`config.mk`:
```
export PLATFORM = ihp-sg13g2
export DESIGN_NAME = regfile_mp
export DESIGN_NICKNAME = d
export VERILOG_FILES = /design/src/rtl/regfile_mp.sv
export SDC_FILE = /design/constraint.sdc
export NUM_CORES = 2
export LEC_CHECK = 0
export ABC_AREA = 1
export BUFFER_PORTS_ARGS = -buffer_cell sg13g2_buf_2
export CAP_MARGIN = 15
export CORE_ASPECT_RATIO = 0.8
export CORE_MARGIN = 22
export CORE_UTILIZATION = 44
export DETAILED_ROUTE_END_ITERATION = 6
export PLACE_DENSITY_LB_ADDON = 0.15
export SLEW_MARGIN = 30
export SYNTH_ARGS = -nofsm -noshare
export SYNTH_HDL_FRONTEND = slang
export SYNTH_SLANG_ARGS = --single-unit
```
`constraint.sdc`:
```
create_clock -name i_clk -period 4 [get_ports i_clk]
set_input_delay 0.2 -clock i_clk [delete_from_list [all_inputs] [get_ports i_clk]]
set_output_delay 0.2 -clock i_clk [all_outputs]
set_load 0.1 [all_outputs]
```
`src/rtl/regfile_mp.sv`:
```
// rtl/regfile_mp.sv - multi-port integer register file with two write ports and a busy scoreboard
// x0 reads as zero; write port 1 wins collisions; busy count kept incrementally.
module regfile_mp #(
  parameter int WIDTH  = 32,
  parameter int NREGS  = 32,
  parameter int NRD    = 2,
  parameter int BYPASS = 1,
  localparam int AW    = $clog2(NREGS)
) (
  input  logic                 i_clk,
  input  logic                 i_rst_n,
  input  logic [NRD*AW-1:0]    i_Rnum,
  output logic [NRD*WIDTH-1:0] o_Rd,
  output logic [NRD-1:0]       o_Rbusy,
  input  logic                 i_Wen0,
  input  logic [AW-1:0]        i_Wnum0,
  input  logic [WIDTH-1:0]     i_Wd0,
  input  logic                 i_Wen1,
  input  logic [AW-1:0]        i_Wnum1,
  input  logic [WIDTH-1:0]     i_Wd1,
  input  logic                 i_Resv,
  input  logic [AW-1:0]        i_Resvnum,
  output logic                 o_Resv_ok,
  output logic [AW:0]          o_Busy_cnt
);

  logic [WIDTH-1:0] regs [NREGS];
  logic [NREGS-1:0] busy;
  logic [AW:0]      busy_cnt;

  logic wr0, wr1, resv_written, resv_inc, clr0, clr1;
  logic [AW:0] cnt_next;

  assign wr0 = i_Wen0 & (i_Wnum0 != '0);
  assign wr1 = i_Wen1 & (i_Wnum1 != '0);

  // A busy register may be re-reserved only while it is being written back (WAW).
  assign resv_written = (wr0 & (i_Wnum0 == i_Resvnum)) | (wr1 & (i_Wnum1 == i_Resvnum));
  assign o_Resv_ok    = i_Resv & (i_Resvnum != '0) & ~(busy[i_Resvnum] & ~resv_written);

  // Reservation has priority over a clear, so a reserved-and-written register nets to zero change.
  assign resv_inc = o_Resv_ok & ~busy[i_Resvnum];
  assign clr0     = wr0 & busy[i_Wnum0] & ~(o_Resv_ok & (i_Resvnum == i_Wnum0));
  assign clr1     = wr1 & busy[i_Wnum1] & ~(o_Resv_ok & (i_Resvnum == i_Wnum1))
                    & ~(wr0 & (i_Wnum0 == i_Wnum1));
  assign cnt_next = busy_cnt + (AW+1)'(resv_inc) - (AW+1)'(clr0) - (AW+1)'(clr1);

  always_ff @(posedge i_clk or negedge i_rst_n) begin
    if (!i_rst_n) begin
      for (int r = 0; r < NREGS; r++) regs[r] <= '0;
      busy     <= '0;
      busy_cnt <= '0;
    end else begin
      if (wr0) regs[i_Wnum0] <= i_Wd0;
      if (wr1) regs[i_Wnum1] <= i_Wd1;
      for (int r = 1; r < NREGS; r++) begin
        if (o_Resv_ok && i_Resvnum == AW'(r))
          busy[r] <= 1'b1;
        else if ((wr0 && i_Wnum0 == AW'(r)) || (wr1 && i_Wnum1 == AW'(r)))
          busy[r] <= 1'b0;
      end
      busy_cnt <= cnt_next;
    end
  end

  assign o_Busy_cnt = busy_cnt;

  for (genvar k = 0; k < NRD; k++) begin : g_rd
    logic [AW-1:0]    addr;
    logic [WIDTH-1:0] rd;
    logic             rb;
    assign addr = i_Rnum[k*AW +: AW];
    always_comb begin
      rd = regs[addr];
      rb = busy[addr];
      if (addr == '0) begin
        rd = '0;
        rb = 1'b0;
      end else if (BYPASS != 0 && i_rst_n && wr1 && i_Wnum1 == addr) begin
        rd = i_Wd1;
        rb = 1'b0;
      end else if (BYPASS != 0 && i_rst_n && wr0 && i_Wnum0 == addr) begin
        rd = i_Wd0;
        rb = 1'b0;
      end
    end
    assign o_Rd[k*WIDTH +: WIDTH] = rd;
    assign o_Rbusy[k]             = rb;
  end

endmodule

```
== Word level (Yosys, flattened, before mapping) ==
Index checks and enable logic that the tools add are counted.

* Register bits: 1061
* Input port bits: 94
* Output and inout port bits: 73

* Add/subtract/negate cells: 3
* Magnitude comparators: 11
* Equal/unequal tests: 102
* Mux-type cells: 98
* Bitwise gates (word level): 27
* Reduce and logical (&&, ||, !) cells: 168

{| class="wikitable"
|+ Operators by type and width
! kind !! count
|-
| $bwmux W1024 || 2
|-
| $mux W1024 || 2
|-
| $mux W32 || 12
|-
| $bmux W32 S5 || 2
|-
| $demux W32 S5 || 2
|-
| $eq A5 B5 Y1 const B || 48
|-
| $eq A5 B4 Y1 const B || 24
|-
| $logic_and A1 B1 Y1 || 101
|-
| $mux W1 || 73
|-
| $reduce_bool A2 Y1 || 31
|-
| $eq A5 B3 Y1 const B || 12
|-
| $eq A5 B5 Y1 || 9
|-
| $logic_or A1 B1 Y1 || 31
|-
| $eq A5 B2 Y1 const B || 6
|-
| $lt A5 B6 Y1 const B || 5
|-
| $bmux W1 S5 || 5
|-
| $ge A6 B6 Y1 const B || 4
|-
| $not A5 Y6 || 4
|-
| $and A1 B1 Y1 || 16
|-
| $eq A5 B1 Y1 const B || 3
|-
| $reduce_bool A5 Y1 || 3
|-
| $lt A6 B1 Y1 const B || 2
|-
| $sub A6 B1 Y6 || 2
|-
| $logic_not A5 Y1 || 2
|-
| 3 further kinds || 8
|}

== Depth between registers and ports, before layout ==
* Depth after elaboration: 13
* Gate-level depth with buffers: 22
* Gate-level depth less buffers: 20

== Worst setup path before layout ==
OpenSTA, ideal clock, no wires.

* Kind: input to output
* From: input i_Rnum[7]
* To: output o_Rd[53]
* Data arrival time: 1.803 ns
* Data required time: 3.800 ns
* Path slack: 1.997 ns
* Cell stages on the path: 10
* Path buffers: 4
* Cell sequence: buf_2 buf_2 nor2_1 buf_2 buf_1 a221oi_1 a221oi_1 a21o_1 nand4_1 a22oi_1

* Cells in the longest elaborated chain, start to end: 7
* Elaborated cells between the ends (all ways): 12

{| class="wikitable"
|+ RTL lines
! what !! line !! text
|-
| from (decl) || 12 || <nowiki>input logic [NRD*AW-1:0] i_Rnum,</nowiki>
|-
| $not A5 Y6 (implied by the code) || 74 || <nowiki>rd = regs[addr];</nowiki>
|-
| $bmux W32 S5 || 74 ||
|-
| $mux W32 (implied by the code) (2 in a row) || 74 ||
|-
| $mux W32 || 82 || <nowiki>end else if (BYPASS != 0 && i_rst_n && wr0 && i_Wnum0 == addr) begin</nowiki>
|-
| $mux W32 || 79 || <nowiki>end else if (BYPASS != 0 && i_rst_n && wr1 && i_Wnum1 == addr) begin</nowiki>
|-
| $mux W32 (*) || 76 || <nowiki>if (addr == '0) begin</nowiki>
|-
| to (decl) || 13 || <nowiki>output logic [NRD*WIDTH-1:0] o_Rd,</nowiki>
|}

Every way passes the cells marked *; elsewhere a longest branch is shown, timed or not. The select of a mux whose other input is x is not followed.

== Worst setup path in the final report ==
* From: input i_Rnum[0]
* To: output o_Rd[21]

The elaborated chain is that of the path after synthesis.

==> metrics.log <==
INFO  metric synth_cell_type_count = 38
INFO  metric drcViolationCount = 0
INFO  metric setup_viol_count_final = 0
INFO  metric fp.coreArea = 281000 um2
INFO  metric critPathMaxStageDelay = 0.79 ns
INFO  metric fp.dieW = 638 um
INFO  metric ffs_latches_synth = 1029
INFO  metric numCtsBuffers = 178
INFO  metric worst_setup_path_end_kind = output port
INFO  metric metal4_wirelength = 72.7 mm
INFO  metric synth_simple_gate_area_share = 25.2%
INFO  metric holdWs = 0.0917 ns
INFO  metric final_util = 49.8%
INFO  metric clk_slew_on_worst_s_h_paths = 0.02 ns
INFO  metric tritoncts = built
INFO  metric routed_wl = 573 mm
INFO  metric worstPathRequired = 3.80 ns
INFO  metric grt_use_total = 21.4%
INFO  metric finalNetCount = 10600
INFO  metric worst_setup_path_startpoint = i_Rnum[0]
INFO  metric grt_first_pass_wirelength = 758 mm
INFO  metric finalWeightedCongestion = 0.672
INFO  metric p_total = 35.4 mW
INFO  metric drt-metal2-wl = 194 mm
INFO  metric fin_cells = 10500
INFO  metric multiplexer_area_fraction_after_synthesis = 0.0584%
INFO  metric max-slew-margin-rel = 49.9%
INFO  metric wl_metal3 = 282 mm
INFO  metric accumulated_negative_setup_slack = 0 ns
INFO  metric placed_cells = 10300
INFO  metric r2r_cells = 17
INFO  metric setup_crit_start_kind = primary input
INFO  metric leakagePower = 9500 nW
INFO  metric avgSynthCellArea = 12.9 um2
INFO  metric synthCells = 9628
INFO  metric ys_seq_area_share = 40.5%
INFO  metric timing.critical_path.fanout_max = 8
INFO  metric dpl_worst_slack = 0.427 ns
INFO  metric drt-wirelength-per-cell = 54.6 um
INFO  metric cp_cell_sequence = buf_2, inv_1, nor2_1, buf_8, buf_1, buf_1, buf_1, a22oi_1, a21o_1, nand4_1, nand3_1, a22oi_1, buf_16
INFO  metric layout-drive-gt1-share = 4.87%
INFO  metric hold_path_startpoint = i_Wd1[4]
INFO  metric worst_path_most_repeated_cell = buf_1
INFO  metric placed_cell_area = 131000 um2
INFO  metric numPortBuffers = 166
INFO  metric unrepaired_setup_endpoints_after_global_routing = no
INFO  metric peak_vdd_ir = 0.0124 V
INFO  metric setup.worst_path.class = primary input to output port
INFO  metric synth_flop_cell = dfrbpq_1
INFO  metric timing.critical_path.max_delay_family = buffers and inverters
INFO  metric tapCellCount = 0
INFO  metric drtIter0Drc = 10400
INFO  metric start_util = 44.3%
INFO  metric max_fanout_violation_count = 3
INFO  metric min_period = 3.63 ns
INFO  metric finish.instance_area = 140000 um2
INFO  metric grt_pass1_vias = 77600
INFO  metric route.detailed.vias_per_inst = 8.04
INFO  metric layout_commonest_cell = buf_1
INFO  metric clock_tree.htree_level_count = 5
INFO  metric rr_startpoint = busy[22]
INFO  metric mappedNetlistNets = 9722
INFO  metric fmax = 276 MHz
INFO  metric postCtsResizedCells = 0
INFO  metric antenna_found_initial = 11
INFO  metric dominant_combinational_cell_family_by_area_after_synthesis = simple AND/OR/NAND/NOR gates
INFO  metric tritoncts_num_sinks = 1029
INFO  metric worst-slew-pin-transition = 1.26 ns
INFO  metric worst_slack = 0.374 ns
INFO  metric clock_latency = 0.45 ns
INFO  metric grt_max_degree = 17
INFO  metric timing.critical_path.buf_inv = 7
INFO  metric commonest_cells_after_routing_fill_and_taps_aside = buf_1, nand2_1, nand3_1
INFO  metric status = finished with violations
INFO  metric synth_compound_area_share = 22.9%
INFO  metric synth_area = 124000 um2
INFO  metric tightest_hold_check_type = primary input to flip-flop
INFO  metric via_total_after_detailed_routing = 84400
INFO  metric fillerInstances = 16900
INFO  metric critical-path-slowest-cell = nor2_1
INFO  metric violations = fanout limit
INFO  metric postCtsSetupRepairBufs = 0
INFO  metric area_growth_syn_to_layout = 12.3%
INFO  metric critical_path_arrival = 3.43 ns
INFO  metric global_route.overflow_total = 0
INFO  metric worst_path_depth = 13
INFO  metric dp.final_hpwl = 459 mm
INFO  metric ctsLongestPathBuffers = 4
INFO  metric yosysWarningCount = 1
INFO  metric drt.antenna.violating_nets = 0
INFO  metric num_rows = 125
INFO  metric detail_route.first_pass.iterations = 7
INFO  metric number_of_max_slew_violations_in_the_final_report = 0
INFO  metric timing_hold_violations_final = 0
INFO  metric ios = 167
INFO  metric die_h = 520 um
INFO  metric power.density = 254 nW/um2
INFO  metric root_buffer_cell = buf_16
INFO  metric hold_path_depth = 3
INFO  metric yosys.area_share.xor_xnor = 0.455%
INFO  metric fin_worst_skew = 0.0143 ns
INFO  metric cap_viol_max_count = 0
INFO  metric fp.dieArea = 332000 um2
INFO  metric layout_worst_path_cycle_share = 90.6%
logic make-up after synthesis:
kind of cell           after synthesis
flip-flops                        1029
AND/OR/NAND/NOR                   3752
XOR/XNOR                            39
multiplexers                         4
AO/OA/AOI/OAI                     2925
buffers and inverters             1879
layer usage:
metal,track usage (%),part of all wire [%]
Metal2,39.2,34
Metal3,39.2,49
Metal4,4.53,13
Metal5,2.50,4.2
cell usage after synthesis, types with 20 or more instances:
master | number | area share [%]
dfrbpq_1 | 1029 | 41
a221oi_1 | 84 | 0.98
buf_4 | 25 | 0.29
xor2_1 | 20 | 0.23
nor2_1 | 183 | 1.1
nand4_1 | 69 | 0.60
inv_1 | 688 | 3.0
buf_8 | 21 | 0.40
nor3_1 | 326 | 2.4
a22oi_1 | 560 | 4.9
nand2_1 | 1534 | 9.0
buf_2 | 272 | 2.0
buf_1 | 853 | 5.0
nand3_1 | 1427 | 10
o21ai_1 | 987 | 7.2
a21oi_1 | 1161 | 8.5
nand2b_1 | 113 | 0.82
a21o_1 | 130 | 1.3
flip-flops by register name (all words and copies together), names as in the netlist:
register,flops
regs,992
o_Busy_cnt,6
busy,31
layout make-up:
class                   instances  area [um2]  share of cell area (%)
flip-flops and latches       1029       50400                    36.1
diodes                          5        27.2                  0.0195
clock buffers                 180        8140                    5.83
repair buffers               1862       16800                    12.0
multi-input cells            6720       60400                    43.3
inverters                     706        3920                    2.80
worst reg2reg max path, stage by stage, from the launching register on:
cell and delay [ns]:
dfrbpq_1 0.29, nand3_1 0.09, nand2_1 0.06, nor2_1 0.11, nor2b_1 0.06, nor2_1 0.10
nand2_1 0.08, nor2_2 0.12, nor2_2 0.09, inv_1 0.05, nand2_2 0.05, nand3_1 0.06
nand3_1 0.24, nor2_2 0.19, inv_1 0.06, nand2_1 0.04, nand2_2 0.05, xnor2_1 0.09
worst paths after layout:
kind | to | slack (ns)
setup / recovery | o_Rd[21] | 0.37
min in group asynchronous | regs[568] | 0.18
hold reg to reg | o_Busy_cnt[5] | 0.28
max in group asynchronous | regs[945] | 1.62
setup reg to reg | o_Busy_cnt[5] | 2.04
hold / removal | regs[964] | 0.09
what timing repair did:
item,4_1_cts,5_1_grt
setup endpoints to repair,0,0
hold buffers,34,1
endpoints found under the hold margin,94,1
power breakdown:
group | total, mW | internal, mW | switching (mW)
sequential | 18.9 | 17.4 | 1.49
clock | 10.2 | 6.54 | 3.68
combinational | 6.37 | 2.23 | 4.13
(Power assumes the default switching activity.)
